==> src/rtl/btn_conditioner.sv <==
// ============================================================================
// Module  : btn_conditioner
// Brief   : N-channel button front end: 2-FF sync, debounce, edge pulses and
//           optional hold-to-repeat (enabled by macro BTN_AUTOREPEAT_EN).
// Revision: 1.0 - initial release
// ============================================================================
`default_nettype none

module btn_conditioner #(
  parameter int N_BTN      = 3,
  parameter int DB_CYCLES  = 1_000_000,
  parameter int RPT_DELAY  = 40_000_000,
  parameter int RPT_PERIOD = 10_000_000
) (
  input  logic             clk_100m,
  input  logic             btn_rst_n,
  input  logic [N_BTN-1:0] btn_raw,
  output logic [N_BTN-1:0] btn_level,
  output logic [N_BTN-1:0] btn_press,
  output logic [N_BTN-1:0] btn_release,
  output logic             any_press,
  output logic [7:0]       debug
);

  localparam int CW = $clog2(DB_CYCLES);

  localparam logic [1:0] ST_IDLE   = 2'b00;
  localparam logic [1:0] ST_DELAY  = 2'b01;
  localparam logic [1:0] ST_REPEAT = 2'b10;

  logic [1:0] state0;
  logic [5:0] lvl6;

  genvar i;
  generate
    for (i = 0; i < N_BTN; i++) begin : g_ch
      logic          sync1;
      logic          sync2;
      logic          level;
      logic          rel_q;
      logic          press_q;
      logic [CW-1:0] cnt;
      logic          db_done;
      logic          rise;
      logic          fall;

      // Level flips on the edge where the counter saturates; edges are derived
      // from that same condition so pulses line up with the new level.
      assign db_done = (sync2 != level) && (cnt == CW'(DB_CYCLES - 1));
      assign rise    = db_done && sync2;
      assign fall    = db_done && !sync2;

      always_ff @(posedge clk_100m or negedge btn_rst_n) begin
        if (!btn_rst_n) begin
          sync1 <= 1'b0;
          sync2 <= 1'b0;
          level <= 1'b0;
          cnt   <= '0;
          rel_q <= 1'b0;
        end else begin
          sync1 <= btn_raw[i];
          sync2 <= sync1;
          if (sync2 == level) begin
            cnt <= '0;
          end else if (cnt == CW'(DB_CYCLES - 1)) begin
            level <= sync2;
            cnt   <= '0;
          end else begin
            cnt <= cnt + CW'(1);
          end
          rel_q <= fall;
        end
      end

`ifdef BTN_AUTOREPEAT_EN
      localparam int RPT_MAX = (RPT_DELAY > RPT_PERIOD) ? RPT_DELAY : RPT_PERIOD;
      localparam int TW      = $clog2(RPT_MAX);

      logic [1:0]    state;
      logic [1:0]    state_nxt;
      logic [TW-1:0] timer;
      logic [TW-1:0] timer_nxt;
      logic          press_nxt;
      logic          gone;

      // A fall reported this cycle counts as released, so it beats a timer expiry.
      assign gone = fall || !level;

      always_ff @(posedge clk_100m or negedge btn_rst_n) begin
        if (!btn_rst_n) begin
          state   <= ST_IDLE;
          timer   <= '0;
          press_q <= 1'b0;
        end else begin
          state   <= state_nxt;
          timer   <= timer_nxt;
          press_q <= press_nxt;
        end
      end

      always_comb begin
        state_nxt = state;
        timer_nxt = timer;
        case (state)
          ST_IDLE: begin
            if (rise) begin
              state_nxt = ST_DELAY;
              timer_nxt = '0;
            end
          end
          ST_DELAY: begin
            if (gone) begin
              state_nxt = ST_IDLE;
              timer_nxt = '0;
            end else if (timer == TW'(RPT_DELAY - 1)) begin
              state_nxt = ST_REPEAT;
              timer_nxt = '0;
            end else begin
              timer_nxt = timer + TW'(1);
            end
          end
          ST_REPEAT: begin
            if (gone) begin
              state_nxt = ST_IDLE;
              timer_nxt = '0;
            end else if (timer == TW'(RPT_PERIOD - 1)) begin
              timer_nxt = '0;
            end else begin
              timer_nxt = timer + TW'(1);
            end
          end
          default: begin
            state_nxt = ST_IDLE;
            timer_nxt = '0;
          end
        endcase
      end

      always_comb begin
        press_nxt = 1'b0;
        case (state)
          ST_IDLE:   press_nxt = rise;
          ST_DELAY:  press_nxt = !gone && (timer == TW'(RPT_DELAY - 1));
          ST_REPEAT: press_nxt = !gone && (timer == TW'(RPT_PERIOD - 1));
          default:   press_nxt = 1'b0;
        endcase
      end

      if (i == 0) begin : g_dbg
        assign state0 = state;
      end
`else
      always_ff @(posedge clk_100m or negedge btn_rst_n) begin
        if (!btn_rst_n) begin
          press_q <= 1'b0;
        end else begin
          press_q <= rise;
        end
      end
`endif

      assign btn_level[i]   = level;
      assign btn_press[i]   = press_q;
      assign btn_release[i] = rel_q;
    end

    for (i = 0; i < 6; i++) begin : g_pad
      if (i < N_BTN) begin : g_bit
        assign lvl6[i] = btn_level[i];
      end else begin : g_zero
        assign lvl6[i] = 1'b0;
      end
    end
  endgenerate

`ifndef BTN_AUTOREPEAT_EN
  assign state0 = ST_IDLE;
`endif

  assign any_press = |btn_press;
  assign debug     = {state0, lvl6};

endmodule

`default_nettype wire

==> config.mk <==
export PLATFORM = asap7
export DESIGN_NAME = btn_conditioner
export DESIGN_NICKNAME = d
export VERILOG_FILES = /design/src/rtl/btn_conditioner.sv
export SDC_FILE = /design/constraint.sdc
export NUM_CORES = 1
export LEC_CHECK = 0
export ABC_AREA = 1
export BUFFER_PORTS_ARGS = -buffer_cell BUFx2_ASAP7_75t_R
export CORE_MARGIN = 1
export CORE_UTILIZATION = 55
export CORNER = TC
export CTS_BUF_LIST = BUFx8_ASAP7_75t_R
export DETAILED_ROUTE_END_ITERATION = 6
export GPL_TIMING_DRIVEN = 0
export MAX_ROUTING_LAYER = M5
export PLACE_DENSITY_LB_ADDON = 0.15
export SYNTH_ARGS = -nofsm -noshare
export SYNTH_HDL_FRONTEND = slang
export SYNTH_SLANG_ARGS = --single-unit
==> constraint.sdc <==
# times in ps, capacitances in fF
create_clock -name clk_100m -period 225 [get_ports clk_100m]
set_input_delay 45 -clock clk_100m [delete_from_list [all_inputs] [get_ports clk_100m]]
set_output_delay 45 -clock clk_100m [all_outputs]
set_load 0.5 [all_outputs]
## Yosys cells after proc, flatten, opt, wreduce, memory -nomap -nowiden

Cells that the tools add are included.

| storage, ports and cells | value |
|---|---|
| register bits | 75 |
| bits of input ports | 5 |
| output and inout bits | 18 |

| cells by class | value |
|---|---|
| add/subtract/negate cells | 3 |
| equality and inequality tests | 9 |
| muxes and demuxes | 6 |
| bitwise operators | 3 |
| reductions and logical operators | 16 |

Operators by type and width:

| cell | number |
|---|---|
| two-way mux 20 bit | 6 |
| adder 20 x 1 -> 20 bit (second input constant) | 3 |
| equality test 20 bit (second input constant) | 3 |
| logical AND 1 bit | 9 |
| AND reduction 2 bit | 3 |
| equality test 1 bit | 3 |
| zero test 1 bit | 3 |
| != test 1 bit | 3 |
| inverter 1 bit | 3 |
| OR reduction 3 bit | 1 |

## Depth between registers and ports, before layout

Gate-level depths: netlist of the first run.

| depth | value |
|---|---|
| word-level depth | 3 |
| gate-level depth with buffers | 8 |
| gate-level depth less buffers | 7 |

## Least setup slack after synthesis of the first run

OpenSTA, ideal clock, no wires.

| path | value |
|---|---|
| path type | register to register |
| from | reg g_ch[1].cnt[0] |
| to | reg g_ch[1].cnt[14] |
| library setup time | 27.8 ps |
| arrival time | 227.7 ps |
| required time | 197.2 ps |
| setup slack | -30.5 ps |
| stages on the path, launching flop included | 7 |
| buffers on the path | 0 |
| period minus slack after synthesis | 255.5 ps |
| cell sequence | DFFASRHQNx1 > NOR2x2 > NAND2x2 > NOR2x2 > NAND2x1 > OAI21x1 > AOI21x1 |

| on the way | value |
|---|---|
| word-level cells in the longest chain between the ends | 3 |
| elaborated cells on any way between the ends | 4 |
| those cells by class | add/sub: 1; eq/ne: 1; mux: 2 |

Ends and longest elaborated chain:

| element | line | source |
|---|---|---|
| start, declared | 42 | `logic [CW-1:0] cnt;` |
| start signal, assigned | 69 | `cnt <= cnt + CW'(1);` |
| adder 20 x 1 -> 20 bit / equality test 20 bit (equally long branches) | 69, 65 |  |
| two-way mux 20 bit * | 65 | `end else if (cnt == CW'(DB_CYCLES - 1)) begin` |
| two-way mux 20 bit * | 63 | `if (sync2 == level) begin` |

Every way passes the cells marked *; elsewhere a longest branch is shown, timed or not.
A chain may end at the register's enable or synchronous reset.

## Worst setup path after layout of the first run

| path | value |
|---|---|
| from | reg g_ch[1].level |
| to | reg g_ch[1].cnt[14] |

| on the way | value |
|---|---|
| word-level cells in the longest chain between the ends | 2 |

Ends and longest elaborated chain:

| element | line | source |
|---|---|---|
| start, declared | 39 | `logic level;` |
| start signal, assigned | 66 | `level <= sync2;` |
| equality test 1 bit | 63 |  |
| two-way mux 20 bit | 63 |  |

No other way between the ends.

==> results.yml, run 1 <==
status:
  status: "complete, but fails checks"
  violations: "negative setup slack"
grt:
  grt_pass1_wl_mm: 2.02
  overflow: 0
  grt_pass1_vias: 4499
  grt_max_degree: 31
  track_usage_pct: 12.0
routing:
  wl_mm: 1.28
  drtIter0Drc: 122
  ant_nets: 0
  wl_per_cell_um: 1.60
  vias: 4814
  viasPerCell: 6.01
  drt-pass1-iter-count: 6
  drc: 0
setup_path:
  crit_path_end_kind: "flip-flop"
  crit_path_top_delay_cell: "DFFASRHQNx1"
  worstPathArrival_ps: 273
  cp_max_fo: 10
  worstSetupStartpointType: "flip-flop"
  cp_slowest_stage_delay_ps: 63
  worstPathCellList: "INVx2 > OR2x2 > AND2x2 > INVx4 > OAI21x1 > BUFx6f > AOI21x1"
  path_class: "flip-flop to flip-flop"
  critPathRequiredTime_ps: 259
synth:
  yosys.area.top_type: "DFFASRHQNx1"
  yosysUniqueCellTypes: 29
  yosys.area.top_type_share_pct: 41.9
  syn_avg_cell_area_um2: 0.138
  ys_ff_latch: 75
  ys_warn_count: 1
  synthTopCellsByArea: "DFFASRHQNx1, NOR2x1, NAND2x1"
  yosysSeqAreaShare_pct: 41.9
  synth_cells: 490
  syn_area_um2: 67.8
finish:
  stdcell_area_um2: 90.4
  antenna_cells: 0
  nets: 721
  n_fill_cell: 570
  final_util_pct: 75.6
  syn2layout_area_growth_pct: 33.3
  most-common-layout-cells: "BUFx3, DFFASRHQNx1, TIEHIx1"
  drive_gt1_share_pct: 35.4
  final_common_cell: "BUFx3"
pwr:
  p_seq_share_pct: 38.4
  internal_power_mw: 0.428
  finalPower_mw: 0.617
  pwr-share-comb_pct: 10.0
  p_leak_nw: 77.4
  p_sw_share_pct: 30.7
  p_clk_share_pct: 51.6
  p_switching_mw: 0.189
  vdd_drop_max_mv: 8.05
  powerDensity_nw_per_um2: 6820
sta:
  finalHoldViolCount: 0
  rsz0062_at_grt: "yes"
  setup_ws_ps: -14.2
  tightest_slew_ps: 106
  fmax_ghz: 4.18
  period_needed_ps: 239
  slew_violations: 0
  fin_skew_ps: 3.51
  setup_viol: 35
  relSlewSlack_pct: 66.8
  hold_ws_ps: 2.33
  timing.final.crit_share_pct: 106
clock_tree:
  cts_tree: "done"
  clk_pin_slew_ps: 17
  cts-root-buf: "BUFx8"
  cts_max_level: 3
  cts_buffer_depth: 2
  insertion_delay_ps: 54
  cts_buffers: 9
  cts_sinks: 75
job:
  drv.max_cap_violation_count: 0
floorplanning:
  die_h_um: 13.1
  rows: 40
  io_pins: 23
  coreArea_um2: 120
  fp.dieW_um: 13.1
  start_util_pct: 56.7
  die_area_um2: 172
place:
  postPlaceCellArea_um2: 75.6
  hpwlAfterDp_um: 805
  io_buffers: 17
  place.gp.congestion: 0.583
hold_path:
  hold_path_class: "input pin to asynchronous set/reset pin"
layout make-up:
| class | instances | area (um2) | share of cell area [%] |
|---|---|---|---|
| multi-input combinational | 320 | 35.6 | 39.4 |
| sequential | 75 | 28.4 | 31.4 |
| timing repair buffer | 137 | 12.9 | 14.3 |
| tie | 80 | 3.50 | 3.87 |
| inverter | 65 | 3.15 | 3.48 |
| tap | 80 | 2.33 | 2.58 |
| buffer | 28 | 2.23 | 2.47 |
| clock buffer | 11 | 1.92 | 2.13 |
| clock inverter | 5 | 0.335 | 0.371 |
metrics by stage:
step	TNS, ps	std cells	setup WS [ps]
3_3_place_gp	-1354	665	-47.5
4_1_cts	-169	772	-11.5
6_report	-222	801	-14.2
2_1_floorplan	-618	568	-28.1
3_5_place_dp	-1426	667	-49.7
5_1_grt	-518	801	-19.9
worst max-delay path: cells and delay by family (launching register included):
family / cells / cell delay [ps]
flops: 1 / 63
compound gates: 2 / 32
buf+inv: 3 / 60
simple gates: 2 / 58
registers in the layout, indices dropped and copies added, names as in the netlist:
register,cells
g_ch.cnt,60
g_ch.level,3
g_ch.press_q,3
g_ch.rel_q,3
g_ch.sync1,3
g_ch.sync2,3
worst paths after layout:
kind | start | end | slack, ps | cells after the start
min in group clk_100m | btn_raw[1] | g_ch[1].sync1$_DFF_PN0_ | 9 | 2
max | g_ch[1].level$_DFFE_PN0P_ | g_ch[1].cnt[14]$_DFF_PN0_ | -14 | 7
max in group asynchronous | btn_rst_n | g_ch[0].cnt[1]$_DFF_PN0_ | 140 | 2
min | btn_rst_n | g_ch[1].cnt[1]$_DFF_PN0_ | 2 | 1
min reg2reg | g_ch[2].sync1$_DFF_PN0_ | g_ch[2].sync2$_DFF_PN0_ | 47 | 1
max reg2reg | g_ch[1].level$_DFFE_PN0P_ | g_ch[1].cnt[14]$_DFF_PN0_ | -14 | 7
repair_timing:
| item | 4_1_cts | 5_1_grt |
|---|---|---|
| pin swaps | 41 | 28 |
| setup endpoints to repair | 49 | 56 |
| hold buffers | 3 | 0 |
| gates resized for setup | 16 | 22 |
| setup buffers | 86 | 29 |
| endpoints found under the hold margin | 3 | 0 |
cell usage after synthesis:
| cell | count |
|---|---|
| TIEHIx1 | 1 |
| OA211x2 | 4 |
| DFFASRHQNx1 | 75 |
| TIELOx1 | 1 |
| INVx1 | 60 |
| NOR2x2 | 7 |
| NAND3x1 | 26 |
| NOR2x1 | 77 |
| OR3x1 | 2 |
| OAI21x1 | 9 |
| OR2x2 | 3 |
| AND2x2 | 8 |
| NAND2x2 | 6 |
| OA21x2 | 6 |
| NAND3x2 | 1 |
| INVx3 | 2 |
| NAND2x1 | 61 |
| AOI21x1 | 27 |
| NOR3x2 | 3 |
| BUFx2 | 26 |
| XOR2x2 | 3 |
| BUFx3 | 2 |
| AND4x2 | 1 |
| AND3x1 | 21 |
| AND4x1 | 11 |
| INVx2 | 3 |
| AO21x1 | 28 |
| NOR3x1 | 15 |
| XNOR2x2 | 1 |
logic make-up (layout without fill, tap and decap cells):
kind of cell           count (synthesis)  in the layout  synth area share (%)
XOR/XNOR                               4              4                 0.946
AND/OR/NAND/NOR                      242            242                  38.2
flip-flops                            75             75                  41.9
other                                  2             80                 0.129
buffers and inverters                 93            246                  7.39
AO/OA/AOI/OAI                         74             74                  11.4
power by group through the flow:
stage                     clock, mW  sequential [mW]  combinational (mW)
after floorplan                   0            0.243              0.0304
after global placement            0            0.243              0.0413
after detailed placement          0            0.243              0.0454
after CTS                     0.320            0.237              0.0571
after global routing          0.334            0.237              0.0655
final                         0.319            0.237              0.0617
metal layers:
metal | global-route usage [%] | routed length, um | up-vias
M2 | 19.8 | 454 | 2658
M7 | - | 0 | -
M6 | - | 0 | 0
M3 | 20.2 | 705 | 223
M1 | - | - | 1913
M4 | 1.85 | 93 | 20
M5 | 2.74 | 29 | 0
No activity file was read; power rests on OpenSTA's default activity.
==> run 2, diff against run 1 <==
- ABC_AREA: 1 -> not set
==> results.yml, run 2 <==
status:
  status: "complete, but fails checks"
  violations: "negative setup slack"
synth:
  synthTopCellsByCount: "DFFASRHQNx1, AND3x1, NAND2x1"
  async_flop_share_pct: 100
  synth_ff_type: "DFFASRHQNx1"
  yosys.area.top_type: "DFFASRHQNx1"
  syn_area_um2: 52.3
  yosys.area.top_type_share_pct: 54.3
  synth_cells: 332
  ys_warn_count: 1
  yosys.cell_count.top_type: "DFFASRHQNx1"
  yosysUniqueCellTypes: 26
  ys_ff_latch: 75
  yosysSeqAreaShare_pct: 54.3
  synthTopCellsByArea: "DFFASRHQNx1, AND3x1, NAND2x1"
  syn_avg_cell_area_um2: 0.158
setup_path:
  crit_path_end_kind: "flip-flop"
  worstPathArrival_ps: 336
  cp_max_fo: 4
  worstSetupStartpointType: "flip-flop"
  critPathRequiredTime_ps: 261
  path_class: "flip-flop to flip-flop"
floorplanning:
  rows: 35
  die_h_um: 11.8
  die_area_um2: 138
  io_pins: 23
  start_util_pct: 57.0
  fp.dieW_um: 11.8
  coreArea_um2: 91.9
finish:
  n_fill_cell: 484
  largest_reg_flops: 60
  most-common-layout-cells: "DFFASRHQNx1, TIEHIx1, BUFx3"
  top_register: "g_ch.cnt"
  syn2layout_area_growth_pct: 29.3
  stdcell_area_um2: 67.6
  drive_gt1_share_pct: 34.9
  final_util_pct: 73.6
  final_cells: 568
  nets: 498
  antenna_cells: 0
routing:
  m4_length_um: 68
  ant_nets: 0
  vias: 3561
  m2_length_um: 328
  drt-pass1-iter-count: 4
  wl_per_cell_um: 1.60
  drtIter0Drc: 94
  wl_um: 907
  routed-wl-m3_um: 491
  viasPerCell: 6.27
  drc: 0
sta:
  rsz0062_at_grt: "yes"
  setup_viol: 56
  period_needed_ps: 300
  tightest_slew_ps: 111
  timing.final.crit_share_pct: 133
  slew_violations: 0
  fin_skew_ps: 3.82
  finalHoldViolCount: 0
  setup_ws_ps: -75.3
  fmax_ghz: 3.33
  relSlewSlack_pct: 65.3
job:
  drv.max_cap_violation_count: 0
pwr:
  p_leak_nw: 56.3
  vdd_drop_max_mv: 3.57
  powerDensity_nw_per_um2: 8880
clock_tree:
  cts_max_level: 3
  cts_buffer_depth: 2
  cts_buffers: 9
  cts_tree: "done"
  clk_pin_slew_ps: 16
  cts-root-buf: "BUFx8"
  cts_sinks: 75
  insertion_delay_ps: 54
place:
  hpwlAfterDp_um: 574
  pre_cts_slack_ps: -110
  io_buffers: 17
  postPlaceCellArea_um2: 59.9
  dp.cells: 499
  place.gp.congestion: 0.528
grt:
  track_usage_pct: 10.6
  grt_pass1_wl_mm: 1.47
  overflow: 0
  grt_pass1_vias: 3305
  grt_max_degree: 30
hold_path:
  hold_path_class: "input pin to asynchronous set/reset pin"
run 2: cell count changes in the layout (fill, tap and decap cells not counted), sizes merged, moves of 9 or more:
cell / before / now
NOR2: 84 / 7
BUF: 176 / 105
INV: 70 / 29
NAND2: 67 / 27
AO21: 28 / 0
AND3: 21 / 48
NAND3: 27 / 2
AOI21: 27 / 3
OR3: 2 / 26
NOR3: 18 / 1
OR4: 0 / 11
XOR2: 3 / 14
AND2: 8 / 18
OR2: 3 / 12
run 2: routing by layer:
layer,up-vias,part of all wire (%),global-route usage [%]
M7,-,0,-
M6,0,0,-
M5,0,2.1,2.60
M4,19,7.5,1.93
M3,179,54,17.2
M2,2014,36,18.2
M1,1349,-,-
run 2: area by class of cell:
| type | count | area, um2 | share of cell area [%] |
|---|---|---|---|
| Clock inverter | 6 | 0.481 | 0.712 |
| Timing Repair Buffer | 73 | 7.09 | 10.5 |
| Sequential cell | 75 | 28.4 | 42.0 |
| Clock buffer | 10 | 1.75 | 2.59 |
| Inverter | 23 | 1.05 | 1.55 |
| Multi-Input combinational cell | 209 | 21.5 | 31.8 |
| Tap cell | 70 | 2.04 | 3.02 |
| Buffer | 22 | 1.76 | 2.61 |
| Tie cell | 80 | 3.50 | 5.17 |
run 2: worst paths after layout:
kind | from | end | slack (ps) | cells after the start
setup / recovery | g_ch[1].cnt[3]$_DFF_PN0_ | g_ch[1].cnt[9]$_DFF_PN0_ | -75 | 6
hold / removal | btn_rst_n | g_ch[2].cnt[17]$_DFF_PN0_ | 7 | 1
setup reg to reg | g_ch[1].cnt[3]$_DFF_PN0_ | g_ch[1].cnt[9]$_DFF_PN0_ | -75 | 6
hold reg to reg | g_ch[0].sync1$_DFF_PN0_ | g_ch[0].sync2$_DFF_PN0_ | 47 | 1
max in group asynchronous | btn_rst_n | g_ch[0].cnt[3]$_DFF_PN0_ | 108 | 3
min in group clk_100m | btn_raw[1] | g_ch[1].sync1$_DFF_PN0_ | 8 | 2
run 2: repair_timing:
| action | CTS | global route |
|---|---|---|
| resized for setup | 9 | 22 |
| hold buffers | 3 | 0 |
| pin swaps | 21 | 26 |
| hold endpoints to repair | 3 | 0 |
| setup buffers | 40 | 12 |
| endpoints found under the setup margin | 59 | 61 |
run 2: through the flow:
step                      hold WS (ps)  power, mW  setup TNS (ps)
after global routing              7.48      0.619           -2559
after detailed placement          47.4      0.287           -2806
final                             6.84      0.600           -2260
after CTS                         7.05      0.601           -2264
after global placement            47.0      0.283           -2676
after floorplan                   23.8      0.272           -2066
run 2: worst max-delay path, stage by stage, from the launching register on:
cell and delay (ps):
DFFASRHQNx1 62, OR5x1 54, OR3x1 42, BUFx3 28
OR3x1 38, XOR2x2 39, AND2x2 19
run 2: cell families (layout without fill, tap and decap cells):
| kind of cell | Yosys count | count (layout) | share of synthesized area [%] |
|---|---|---|---|
| other | 2 | 80 | 0.167 |
| DFF | 75 | 75 | 54.3 |
| buffers and inverters | 46 | 134 | 5.27 |
| AOI/OAI and AO/OA | 26 | 26 | 5.63 |
| and+or+nand+nor | 165 | 165 | 29.0 |
| xor gates and xnor gates | 18 | 18 | 5.55 |
run 2: power by group:
| group | internal, mW | leakage, nW | switching [mW] |
|---|---|---|---|
| Combinational | 0.0208 | 42.5 | 0.0324 |
| Clock | 0.162 | 2.92 | 0.149 |
| Sequential | 0.233 | 10.9 | 0.00357 |
| Total | 0.415 | 56.3 | 0.185 |
